===== src/rtl/display_defs.sv =====
// Shared constants for the digit scan controller: register map, FSM encoding,
// default timing parameters and the digit-select decode.
package display_defs;

  localparam int DEF_SCAN_DIV  = 100000;
  localparam int DEF_BLANK_CYC = 1000;

  localparam logic [1:0] ADDR_VALUE = 2'd0;
  localparam logic [1:0] ADDR_MASK  = 2'd1;
  localparam logic [1:0] ADDR_LEDS  = 2'd2;
  localparam logic [1:0] ADDR_CTRL  = 2'd3;

  typedef enum logic {
    BLANK = 1'b0,
    DRIVE = 1'b1
  } scan_state_t;

  function automatic logic [3:0] onehot4(input logic [1:0] i);
    return 4'b0001 << i;
  endfunction

endpackage


===== src/rtl/scan_timer.sv =====
// Slot-phase cycle counter: counts out the BLANK or DRIVE phase length and
// flags the last cycle of the phase; wraps to zero on every phase change.
module scan_timer
  import display_defs::*;
#(
  parameter int SCAN_DIV  = DEF_SCAN_DIV,
  parameter int BLANK_CYC = DEF_BLANK_CYC
) (
  input  logic clk,
  input  logic reset,
  input  logic blank,
  output logic tc
);

  // Longest phase is at most SCAN_DIV-1 cycles, so counts up to SCAN_DIV-2 fit.
  localparam int CW = (SCAN_DIV > 2) ? $clog2(SCAN_DIV) : 1;
  localparam logic [CW-1:0] BLANK_LAST = CW'(BLANK_CYC - 1);
  localparam logic [CW-1:0] DRIVE_LAST = CW'(SCAN_DIV - BLANK_CYC - 1);

  logic [CW-1:0] cnt;

  assign tc = (cnt == (blank ? BLANK_LAST : DRIVE_LAST));

  always_ff @(posedge clk or negedge reset) begin
    if (!reset)  cnt <= '0;
    else if (tc) cnt <= '0;
    else         cnt <= cnt + CW'(1);
  end

endmodule


===== src/rtl/digit_scan_ctrl.sv =====
// Four-digit multiplexed display scanner with blanking between digits and
// frame-synchronous shadowing of the displayed value/mask.
module digit_scan_ctrl
  import display_defs::*;
#(
  parameter int SCAN_DIV  = DEF_SCAN_DIV,
  parameter int BLANK_CYC = DEF_BLANK_CYC
) (
  input  logic        clk,
  input  logic        reset,
  input  logic        wr_en,
  input  logic [1:0]  wr_addr,
  input  logic [15:0] wr_data,
  input  logic [1:0]  rd_addr,
  output logic [15:0] rd_data,
  output logic [7:0]  leds,
  output logic [3:0]  AN,
  output logic [3:0]  BCD,
  output logic        frame_start
);

  if (BLANK_CYC < 1 || BLANK_CYC >= SCAN_DIV) begin : g_bad_param
    $error("digit_scan_ctrl: need 1 <= BLANK_CYC < SCAN_DIV");
  end

  scan_state_t state, state_nxt;
  logic [1:0]  idx, idx_nxt;
  logic        tc, frame_edge, freeze;
  logic [15:0] pend_val, shad_val, shad_val_nxt;
  logic [3:0]  pend_mask, shad_mask, shad_mask_nxt;

  scan_timer #(.SCAN_DIV(SCAN_DIV), .BLANK_CYC(BLANK_CYC)) u_timer (
    .clk   (clk),
    .reset (reset),
    .blank (state == BLANK),
    .tc    (tc)
  );

  always_comb begin
    state_nxt  = state;
    idx_nxt    = idx;
    frame_edge = 1'b0;
    case (state)
      BLANK: if (tc) begin
        state_nxt  = DRIVE;
        frame_edge = (idx == 2'd0);
      end
      DRIVE: if (tc) begin
        state_nxt = BLANK;
        idx_nxt   = idx + 2'd1;
      end
      default: state_nxt = BLANK;
    endcase
  end

  always_ff @(posedge clk or negedge reset) begin
    if (!reset) begin
      state <= BLANK;
      idx   <= 2'd0;
    end else begin
      state <= state_nxt;
      idx   <= idx_nxt;
    end
  end

  // Shadow captures the pre-write pending value, so a same-cycle write lands a frame later.
  assign shad_val_nxt  = (frame_edge && !freeze) ? pend_val  : shad_val;
  assign shad_mask_nxt = (frame_edge && !freeze) ? pend_mask : shad_mask;

  // Outputs are decoded from next-state values so they align with the state register.
  always_ff @(posedge clk or negedge reset) begin
    if (!reset) begin
      shad_val    <= 16'h0000;
      shad_mask   <= 4'hF;
      AN          <= 4'hF;
      BCD         <= 4'h0;
      frame_start <= 1'b0;
    end else begin
      shad_val    <= shad_val_nxt;
      shad_mask   <= shad_mask_nxt;
      frame_start <= frame_edge;
      if (state_nxt == DRIVE) begin
        AN  <= ~(onehot4(idx) & shad_mask_nxt);
        BCD <= shad_val_nxt[{idx, 2'b00} +: 4];
      end else begin
        AN  <= 4'hF;
        BCD <= 4'h0;
      end
    end
  end

  always_ff @(posedge clk or negedge reset) begin
    if (!reset) begin
      pend_val  <= 16'h0000;
      pend_mask <= 4'hF;
      leds      <= 8'h00;
      freeze    <= 1'b0;
    end else if (wr_en) begin
      case (wr_addr)
        ADDR_VALUE: pend_val  <= wr_data;
        ADDR_MASK:  pend_mask <= wr_data[3:0];
        ADDR_LEDS:  leds      <= wr_data[7:0];
        default:    freeze    <= wr_data[0];
      endcase
    end
  end

  always_ff @(posedge clk or negedge reset) begin
    if (!reset) begin
      rd_data <= 16'h0000;
    end else begin
      case (rd_addr)
        ADDR_VALUE: rd_data <= pend_val;
        ADDR_MASK:  rd_data <= {12'h000, pend_mask};
        ADDR_LEDS:  rd_data <= {8'h00, leds};
        default:    rd_data <= {15'h0000, freeze};
      endcase
    end
  end

endmodule


===== config.mk =====
export PLATFORM = asap7
export DESIGN_NAME = digit_scan_ctrl
export DESIGN_NICKNAME = d
export VERILOG_FILES = /design/src/rtl/display_defs.sv /design/src/rtl/scan_timer.sv /design/src/rtl/digit_scan_ctrl.sv
export SDC_FILE = /design/constraint.sdc
export NUM_CORES = 1
export LEC_CHECK = 0
export BUFFER_PORTS_ARGS = -buffer_cell BUFx2_ASAP7_75t_R
export CAP_MARGIN = 20
export CORE_AREA = 1 1 15.6 15.8
export CORNER = TC
export CTS_BUF_LIST = BUFx4_ASAP7_75t_R BUFx8_ASAP7_75t_R
export CTS_CLUSTER_SIZE = 24
export DETAILED_ROUTE_END_ITERATION = 16
export DIE_AREA = 0 0 16.6 16.8
export PLACE_DENSITY = 0.59
export RECOVER_POWER = 50
export SYNTH_ARGS = -nofsm -noshare
export SYNTH_HDL_FRONTEND = slang
export SYNTH_SLANG_ARGS = --single-unit

===== constraint.sdc =====
# times in ps, capacitances in fF
create_clock -name clk -period 570 [get_ports clk]
set_input_delay 57 -clock clk [delete_from_list [all_inputs] [get_ports clk]]
set_output_delay 57 -clock clk [all_outputs]
set_load 2 [all_outputs]

==> reports/qor.yml, run 1 <==
outcome: "finished, final reports clean"
synthesis.instances: 399
initialDrtViolationCount: 101
dp_hpwl_um: 871
std_cell_rows: 54
leakagePower_nw: 47.7
synth_top_area_share: 0.568
layout-drive-gt1-share: 0.259
critical_path.startpoint_type: "flop"
grt-ovfl-total: 0
final.min_clock_period_ps: 376
crit_required_ps: 631
routed_via_density: 6.01
die_area_um2: 279
wl_m2_um: 457
setup-tns-final_ps: 0
critPathCaptureType: "flop"
wl_m4_um: 86
area_of_the_placeable_core_um2: 212
grt.total_usage: 0.0525
grt_setup_unrepaired: "false"
dieHeight_um: 16.8
synthMostInstantiatedCell: "DFFASRHQNx1"
yosysUniqueCellTypes: 27
worstHoldPathType: "in -> reg"
share_of_the_clock_period_used_by_the_worst_path_after_layout: 0.659
vias: 3946
numPortBuffers: 55
worst-slew-pin-transition_ps: 262
number_of_warnings_reported_in_the_yosys_synthesis_log: 1
hold_viol_final: 0
slew_viol_final: 0
cts_tree: "done"
place_area_um2: 72.9
global_route_wire_length_before_repair_um: 1870
dr.pass1.iters: 3
diodes: 0
route.antenna.remaining_nets: 0
floorplan.initialDensity: 0.296
cellPowerDensity_nw_per_um2: 4370
tritoncts_num_sinks: 94
cts_max_path_buffers: 2
cts.htree.levels: 3
synth-main-ff-cell: "DFFASRHQNx1"
grt_pass1_vias: 3698
synth.top_cells.by_count: "DFFASRHQNx1 (94), INVx1 (53), NOR2x1 (40), AO21x1 (33), AND2x2 (29)"
async_set_or_reset_register_ratio_after_synthesis: 1.00
ys_top_cells_by_area: "DFFASRHQNx1 (57%), NOR2x1 (5.6%), AO21x1 (4.6%), AND2x2 (4.0%), INVx1 (3.7%)"
layout.nets: 567
netlist_area_um2: 62.8
post-cts-setup-buffers: 0
post-route-drc-count: 0
max_freq_ghz: 2.66
later_pin_clock_latency_in_the_skew_report_ps: 67
post_cts_resized: 0
die_x_um: 16.6
synth_largest_area_cell: "DFFASRHQNx1"
worstPathArrival_ps: 437
syn_avg_cell_area_um2: 0.157
finalSetupViolCount: 0
gp_routability_congestion: 0.570
layout.cell_area.non_filler_um2: 74.8
slew_headroom: 0.181
worst_ir_drop_vdd_uv: 1440
cts_hold_buf: 0
areaGrowthSynthToFinish_pct: 19.3
drt_wl_cell_um: 1.76
yosysSeqAreaShare: 0.568
critical_path_peak_fanout: 28
drt-total-wl_um: 1160
grt_max_degree: 56
postSynthRegisterBits: 94
boundaryPins: 56
cts_inserted_buffers: 9
cts.clk_slew.worst_paths_ps: 29
timing.clock.skew_ps: 5.05
max_cap_violations: 0
crit_type: "reg -> reg"
root_buffer: "BUFx4"
total_length_of_routed_m3_wires_um: 584
==> cell type report <==
cell class              count  area (µm²)
fillers                  1015         137
flip-flops and latches     94        35.6
multi-input cells         233        23.4
repair buffers             58        4.24
tie cells                  94        4.11
well taps                 108        3.15
inverters                  54        2.38
clock buffers              11        1.20
clock inverters             5       0.714
==> worst paths after layout <==
check,from,endpoint,slack (ps),cells past startpoint
setup / recovery,u_timer.cnt[7],AN[0],194,5
hold / removal,wr_data[9],pend_val[9],6,2
setup reg to reg,u_timer.cnt[7],AN[0],194,5
hold reg to reg,pend_val[12],shad_val[12],62,1
max in group asynchronous,reset,pend_mask[1],311,2
min in group asynchronous,reset,u_timer.cnt[3],39,1
==> cells in the final DEF, fill, tap and decap left out <==
cell type,netlist,final
BUFx4,0,10
XOR2x2,5,5
OR4x1,10,10
NOR2x1,40,40
DFFASRHQNx1,94,94
OA22x2,4,4
INVx4,0,1
AND3x1,18,18
OR5x1,4,4
NAND2x1,23,23
AND4x1,2,2
BUFx3,3,1
OAI22x1,3,3
OR3x1,7,7
TIEHIx1,1,94
OA31x2,4,4
XNOR2x2,5,5
INVx1,53,53
OAI21x1,8,8
AND2x2,29,29
BUFx2,14,57
AND5x1,2,2
OR2x2,6,6
AOI21x1,15,15
INVx2,1,1
AO21x1,33,33
INVx3,0,1
OA211x2,5,5
NOR3x1,1,1
OA21x2,9,9
CKINVDCx5p33,0,1
INVx6,0,2
BUFx8,0,1
==> critical path, cell delays in order (launching register included) <==
cell         delay, ps
DFFASRHQNx1         85
OR2x2               36
OR4x1               37
OR5x1              117
AND2x2              54
OR4x1               38
==> per-stage QoR <==
stage	utilization	hold slack (ps)	power (W)	setup WS [ps]	cells
after global placement	0.344	63.7	0.000220	207	640
after floorplan	-	30.3	0.000201	257	492
final	0.353	6.24	0.000327	194	657
after CTS	0.353	3.48	0.000331	196	656
after global routing	0.353	0.371	0.000340	188	657
after detailed placement	0.344	63.6	0.000220	202	640
==> routing by layer <==
layer  up-vias  GRT usage  part of all wire
M1        1489          -                 -
M5           0     0.0112             0.023
M3         194      0.104              0.51
M2        2228      0.120              0.40
M7           -          0                 0
M6           0          0                 0
M4          35     0.0217             0.074
==> flip-flops by register name, summed over array words and instances (netlist names) <==
signal and flops:
freeze 1, u_timer.cnt 17, leds 8, pend_val 16, pend_mask 4, rd_data 16, state 1, shad_val 16
frame_start 1, BCD 4, AN 4, idx 2, shad_mask 4
==> power breakdown <==
group	internal, W	switching [W]
sequential	0.000148	0.0000132
clock	0.0000429	0.0000692
combinational	0.0000240	0.0000295
total	0.000215	0.000112
==> cells by family after synthesis <==
group | Yosys count | synth area share
compound gates | 81 | 0.143
xor+xnor | 10 | 0.0256
buf+inv | 71 | 0.0583
flops | 94 | 0.568
other cells | 1 | 0.000697
simple gates | 142 | 0.205
(Power assumes the default switching activity.)
==> run 2, diff against run 1 <==
PLACE_DENSITY = 0.61   (was 0.59)
clock period = 320 ps   (was 570 ps; I/O delays follow)
==> run 2 against run 1 <==
Net effect:
- combinational power grew 93%
- largest cell class unchanged
- non-clock buffer count grew 43
- critical path type unchanged
- flip-flop and latch count is the same
- first-iteration DRC count shrank 36%
- critical endpoint is now u_timer.cnt[9]
- sequential power grew 78%
==> reports/qor.yml, run 2 (synthesis results as in run 1) <==
post-cts-setup-buffers: 0  # unchanged
path_delay_family: "simple AND/OR/NAND/NOR gates"
max_freq_ghz: 3.30  # +24%
largest_reg_flops: 17  # unchanged
r2r_start: "u_timer.cnt[0]"
filler_cell_count: 1034  # +1.9%
mostFrequentLayoutCells: "DFFASRHQNx1 (94), TIEHIx1 (94), BUFx2 (93), INVx1 (53), NOR2x1 (40)"
whs_ps: 3.34  # -2.89 ps
slew_headroom: 0.512  # +0.330
numPortBuffers: 55  # unchanged
area_of_the_placeable_core_um2: 212  # unchanged
path_cells: "OR5x1, OR3x1, BUFx3, OR3x1, NAND2x1, AND3x1"
dieHeight_um: 16.8  # unchanged
setup-tns-final_ps: 0  # unchanged
crit_type: "reg -> reg"
tritoncts_num_sinks: 94  # unchanged
grt_max_degree: 38  # -32%
route.antenna.remaining_nets: 0  # unchanged
worst-slew-pin-transition_ps: 156  # -106 ps
diodes: 0  # unchanged
routed_via_density: 5.94  # -1.1%
grt.total_usage: 0.0541  # +0.00155
later_pin_clock_latency_in_the_skew_report_ps: 67  # about the same
critical_path.startpoint_type: "flop"
post-route-drc-count: 0  # unchanged
final.min_clock_period_ps: 303  # -73.0 ps
outcome: "finished, final reports clean"
critical_path_peak_fanout: 6  # -79%
die_x_um: 16.6  # unchanged
share_of_the_clock_period_used_by_the_worst_path_after_layout: 0.946  # +0.287
worst_ir_drop_vdd_uv: 2220  # +55%
layout.nets: 610  # +7.6%
timing.critical_path.from: "u_timer.cnt[0]"
initialDrtViolationCount: 65  # -36%
finalSetupViolCount: 0  # unchanged
crit_required_ps: 368  # -263 ps
worstPathArrival_ps: 351  # -86 ps
worst-path-buf-inv: 1  # +1
root_buffer: "BUFx4"
cts.clk_slew.worst_paths_ps: 28  # about the same
cts_max_path_buffers: 2  # unchanged
worstHoldPathType: "in -> reg"
crit_top_cell: "OR3x1"
std_cell_rows: 54  # unchanged
areaGrowthSynthToFinish_pct: 24.3
grt-ovfl-total: 0  # unchanged
boundaryPins: 56  # unchanged
cts.htree.levels: 3  # unchanged
critPathCaptureType: "flop"
regMostFlops: "u_timer.cnt"
critical-path-slowest-cell: "DFFASRHQNx1"
max_cap_violations: 0  # unchanged
dp_hpwl_um: 888  # +2.0%
floorplan.initialDensity: 0.296  # unchanged
grt_pass1_vias: 3827  # +3.5%
cts_tree: "done"
leakagePower_nw: 52.0  # +9.0%
grt_setup_unrepaired: "false"
cellPowerDensity_nw_per_um2: 7650  # +75%
timing.clock.skew_ps: 5.12  # +0.0770 ps
hold_viol_final: 0  # unchanged
global_route_wire_length_before_repair_um: 1930  # +3.2%
min_from: "rd_addr[0]"
cts_inserted_buffers: 9  # unchanged
dr.pass1.iters: 4  # +1
gp_routability_congestion: 0.551  # -3.2%
vias: 4159  # +5.4%
drt-total-wl_um: 1210  # +4.4%
drt_wl_cell_um: 1.72  # -2.0%
largest_incremental_delay_on_the_critical_path_ps: 84  # -34 ps
die_area_um2: 279  # unchanged
layout-drive-gt1-share: 0.313  # +0.0538
slew_viol_final: 0  # unchanged
run 2: repair_timing:
action | 4_1_cts | 5_1_grt
gates resized for setup | 0 | 0
hold endpoints to repair | 60 | 2
hold buffers | 33 | 1
run 2: final timing paths:
path / slack, ps / depth (start not counted) / endpoint
setup / recovery: 17 / 6 / u_timer.cnt[9]
hold / removal: 3 / 3 / rd_data[2]
setup reg to reg: 17 / 6 / u_timer.cnt[9]
hold reg to reg: 62 / 1 / shad_val[8]
max in group asynchronous: 181 / 5 / pend_val[15]
min in group asynchronous: 21 / 4 / AN[2]
run 2: routing by layer:
layer / track usage / routed length [µm]
M3: 0.101 / 555
M5: 0.0165 / 31
M4: 0.0181 / 102
M7: 0 / 0
M2: 0.131 / 516
M6: 0 / 0
run 2: tightest hold or removal path: stages:
cell and delay (ps):
BUFx2 14, BUFx2 26, OAI22x1 13
run 2: where the power goes:
| part | switching [W] | internal [W] |
|---|---|---|
| logic | 0.0000549 | 0.0000480 |
| registers | 0.0000240 | 0.000264 |
| clock network | 0.000125 | 0.0000807 |
run 2: per-stage QoR:
stage	utilization	setup slack, ps	instance area (µm²)	total power (W)	std cells
final	0.368	17.2	78.0	0.000597	700
after global routing	0.368	8.16	78.0	0.000618	700
after CTS	0.368	16.4	78.0	0.000601	699
after detailed placement	0.349	20.1	73.8	0.000392	650
after global placement	0.349	25.8	73.8	0.000392	650
after floorplan	-	6.64	66.8	0.000358	492
run 2: area by class of cell:
cell class	count	area, µm²	share of cell area
tap	108	3.15	0.0404
sequential	94	35.6	0.457
timing repair buffer	101	7.54	0.0967
clock buffer	11	1.27	0.0163
multi-input combinational	233	23.4	0.300
inverter	54	2.38	0.0305
tie	94	4.11	0.0527
clock inverter	5	0.496	0.00636
==> run 3, diff against run 2 <==
PLACE_DENSITY = 0.59   (was 0.61)
clock period = 280 ps   (was 320 ps; I/O delays follow)
==> run 3 against run 2 <==
Net effect:
- the run now ends with negative setup slack unresolved
- flip-flop and latch count is the same
- sequential share of layout area decreased by 2.5 points
- maximum frequency increased by 7.3%
- critical path depth unchanged
- non-clock buffer count grew 37
- clock power up 7%
- critical endpoint is now u_timer.cnt[16]
- highest routed layer unchanged
==> reports/qor.yml, run 3 (synthesis results as in run 1) <==
later_pin_clock_latency_in_the_skew_report_ps: 68  # about the same
grt_setup_unrepaired: "true"
timing.clock.skew_ps: 6.18  # +1.06 ps
crit_required_ps: 329  # -39 ps
violations_in_the_final_reports: "negative setup slack"
mostFrequentLayoutCells: "BUFx2 (99), DFFASRHQNx1 (94), TIEHIx1 (94), INVx1 (53), NOR2x1 (40)"
worst_ir_drop_vdd_uv: 2290  # +3.0%
worstHoldPathType: "in -> reg"
slew_viol_final: 0  # unchanged
layout_setup_ws_ps: -2.08  # -19.3 ps
diodes: 0  # unchanged
critical_path_peak_fanout: 3  # -3
routed_via_density: 5.69  # -4.2%
grt.total_usage: 0.0547  # +0.000583
finalSetupViolCount: 1  # +1
power_frac_comb: 0.177  # +0.004
outcome: "finished, violations left"
dieHeight_um: 16.8  # unchanged
post-route-drc-count: 0  # unchanged
route.antenna.remaining_nets: 0  # unchanged
critical-path-slowest-cell: "DFFASRHQNx1"
die_area_um2: 279  # unchanged
die_x_um: 16.6  # unchanged
numPortBuffers: 55  # unchanged
floorplan.initialDensity: 0.296  # unchanged
critical_path.startpoint_type: "flop"
mostFrequentLayoutCell: "BUFx2"
max_cap_violations: 0  # unchanged
std_cell_rows: 54  # unchanged
dr.pass1.iters: 2  # -2
switching_share: 0.344  # +0.00277
grt-ovfl-total: 0  # unchanged
place.detailed.instances: 675  # +3.8%
layout-drive-gt1-share: 0.356  # +0.0436
drt_wl_cell_um: 1.63  # -5.3%
crit_type: "reg -> reg"
area_of_the_placeable_core_um2: 212  # unchanged
boundaryPins: 56  # unchanged
post-place-ws_ps: -6.74  # -26.9 ps
power.share.sequential: 0.493  # +0.010
cellPowerDensity_nw_per_um2: 8100  # +5.9%
regMostFlops: "u_timer.cnt"
clk_network_pwr_share: 0.331  # -0.013
areaGrowthSynthToFinish_pct: 31.6
leakagePower_nw: 61.3  # +18%
tritoncts_num_sinks: 94  # unchanged
path_cells: "BUFx3, OR3x1, OR5x1, OR4x1, XOR2x2, AND2x2"
cts_tree: "done"
grt_max_degree: 33  # -13%
layout.nets: 647  # +6.1%
global_route_wire_length_before_repair_um: 1980  # +2.7%
stdcell_count: 737  # +5.3%
initialDrtViolationCount: 87  # +34%
worstPathArrival_ps: 331  # -20 ps
hold_viol_final: 0  # unchanged
regArea_um2: 35.6  # unchanged
share_of_the_clock_period_used_by_the_worst_path_after_layout: 1.01  # +0.0613
cts.clk_slew.worst_paths_ps: 30  # about the same
drt-total-wl_um: 1200  # -0.25%
vias: 4194  # +0.84%
cts.htree.levels: 3  # unchanged
cts_inserted_buffers: 9  # unchanged
internal_w: 0.000439  # +12%
largest_reg_flops: 17  # unchanged
slew_headroom: 0.596  # +0.0845
worst-slew-pin-transition_ps: 129  # -27.1 ps
gp_routability_congestion: 0.513  # -6.9%
setup-tns-final_ps: -2.08  # -2.08 ps
critPathCaptureType: "flop"
dp_hpwl_um: 894  # +0.64%
filler_cell_count: 1033  # -0.097%
largest_incremental_delay_on_the_critical_path_ps: 64  # -19 ps
grt_pass1_vias: 4035  # +5.4%
multi_input_area_um2: 24.5  # +4.5%
cts_max_path_buffers: 2  # unchanged
root_buffer: "BUFx4"
final.min_clock_period_ps: 282  # -20.7 ps
p_sw_w: 0.000230  # +13%
max_freq_ghz: 3.55  # +7.3%
[run 3: cell types whose count changed in the layout (fill, tap and decap cells not counted), moves of 2 or more]
cell	before	now
BUFx6f	1	3
CKINVDCx5p33	0	2
AND2x2	29	16
AND2x4	0	13
BUFx2	93	99
BUFx3	7	36
[run 3: worst paths after layout]
path / startpoint / endpoint / slack (ps) / cells after the start
worst max-delay path: u_timer.cnt[9] / u_timer.cnt[16] / -2 / 6
worst min-delay path: wr_addr[0] / pend_mask[2] / 6 / 3
worst max register to register: u_timer.cnt[9] / u_timer.cnt[16] / -2 / 6
worst min register to register: pend_val[10] / shad_val[10] / 59 / 1
max in group asynchronous: reset / rd_data[1] / 157 / 5
min in group asynchronous: reset / pend_mask[1] / 26 / 4
[run 3: layout make-up]
| type | count | share of cell area |
|---|---|---|
| sequential | 94 | 0.431 |
| timing repair buffer | 138 | 0.131 |
| clock inverter | 6 | 0.0113 |
| tap | 108 | 0.0381 |
| inverter | 54 | 0.0288 |
| clock buffer | 10 | 0.0132 |
| multi-input combinational | 233 | 0.296 |
| tie | 94 | 0.0498 |
[run 3: worst max-delay path, delay by kind of cell (launching register included)]
family                    cells  cell delay [ps]
and+or+nand+nor               4              139
DFF                           1               64
xor gates and xnor gates      1               35
buffers and inverters         1               26
[run 3: power by group through the flow]
stage	clock network [W]	logic [W]	registers, W
CTS	0.000226	0.000119	0.000330
global placement	0	0.000108	0.000339
floorplan	0	0.0000755	0.000334
detailed placement	0	0.000109	0.000339
finish	0.000221	0.000118	0.000330
global route	0.000237	0.000126	0.000332
[run 3: timing repair]
action | 4_1_cts | 5_1_grt
gates resized for setup | 1 | 2
endpoints found under the hold margin | 66 | 0
pin swaps | 9 | 7
setup endpoints to repair | 10 | 29
cloned | 0 | 0
setup buffers | 5 | 0
hold buffers | 41 | 0
[run 3: through the flow]
step,hold slack (ps),util,power [W],instance area [µm²]
6_report,6.09,0.390,0.000669,82.6
5_1_grt,2.81,0.390,0.000695,82.6
4_1_cts,3.81,0.389,0.000675,82.4
3_5_place_dp,52.0,0.363,0.000448,76.8
3_3_place_gp,51.1,0.363,0.000447,76.8
2_1_floorplan,1.33,-,0.000410,67.8
[run 3: layer usage]
layer	vias up	wire length, µm	GRT usage
M2	2339	516	0.131
M5	0	38	0.0195
M3	165	577	0.103
M7	-	0	0
M1	1648	-	-
M6	0	0	0
M4	42	71	0.0152
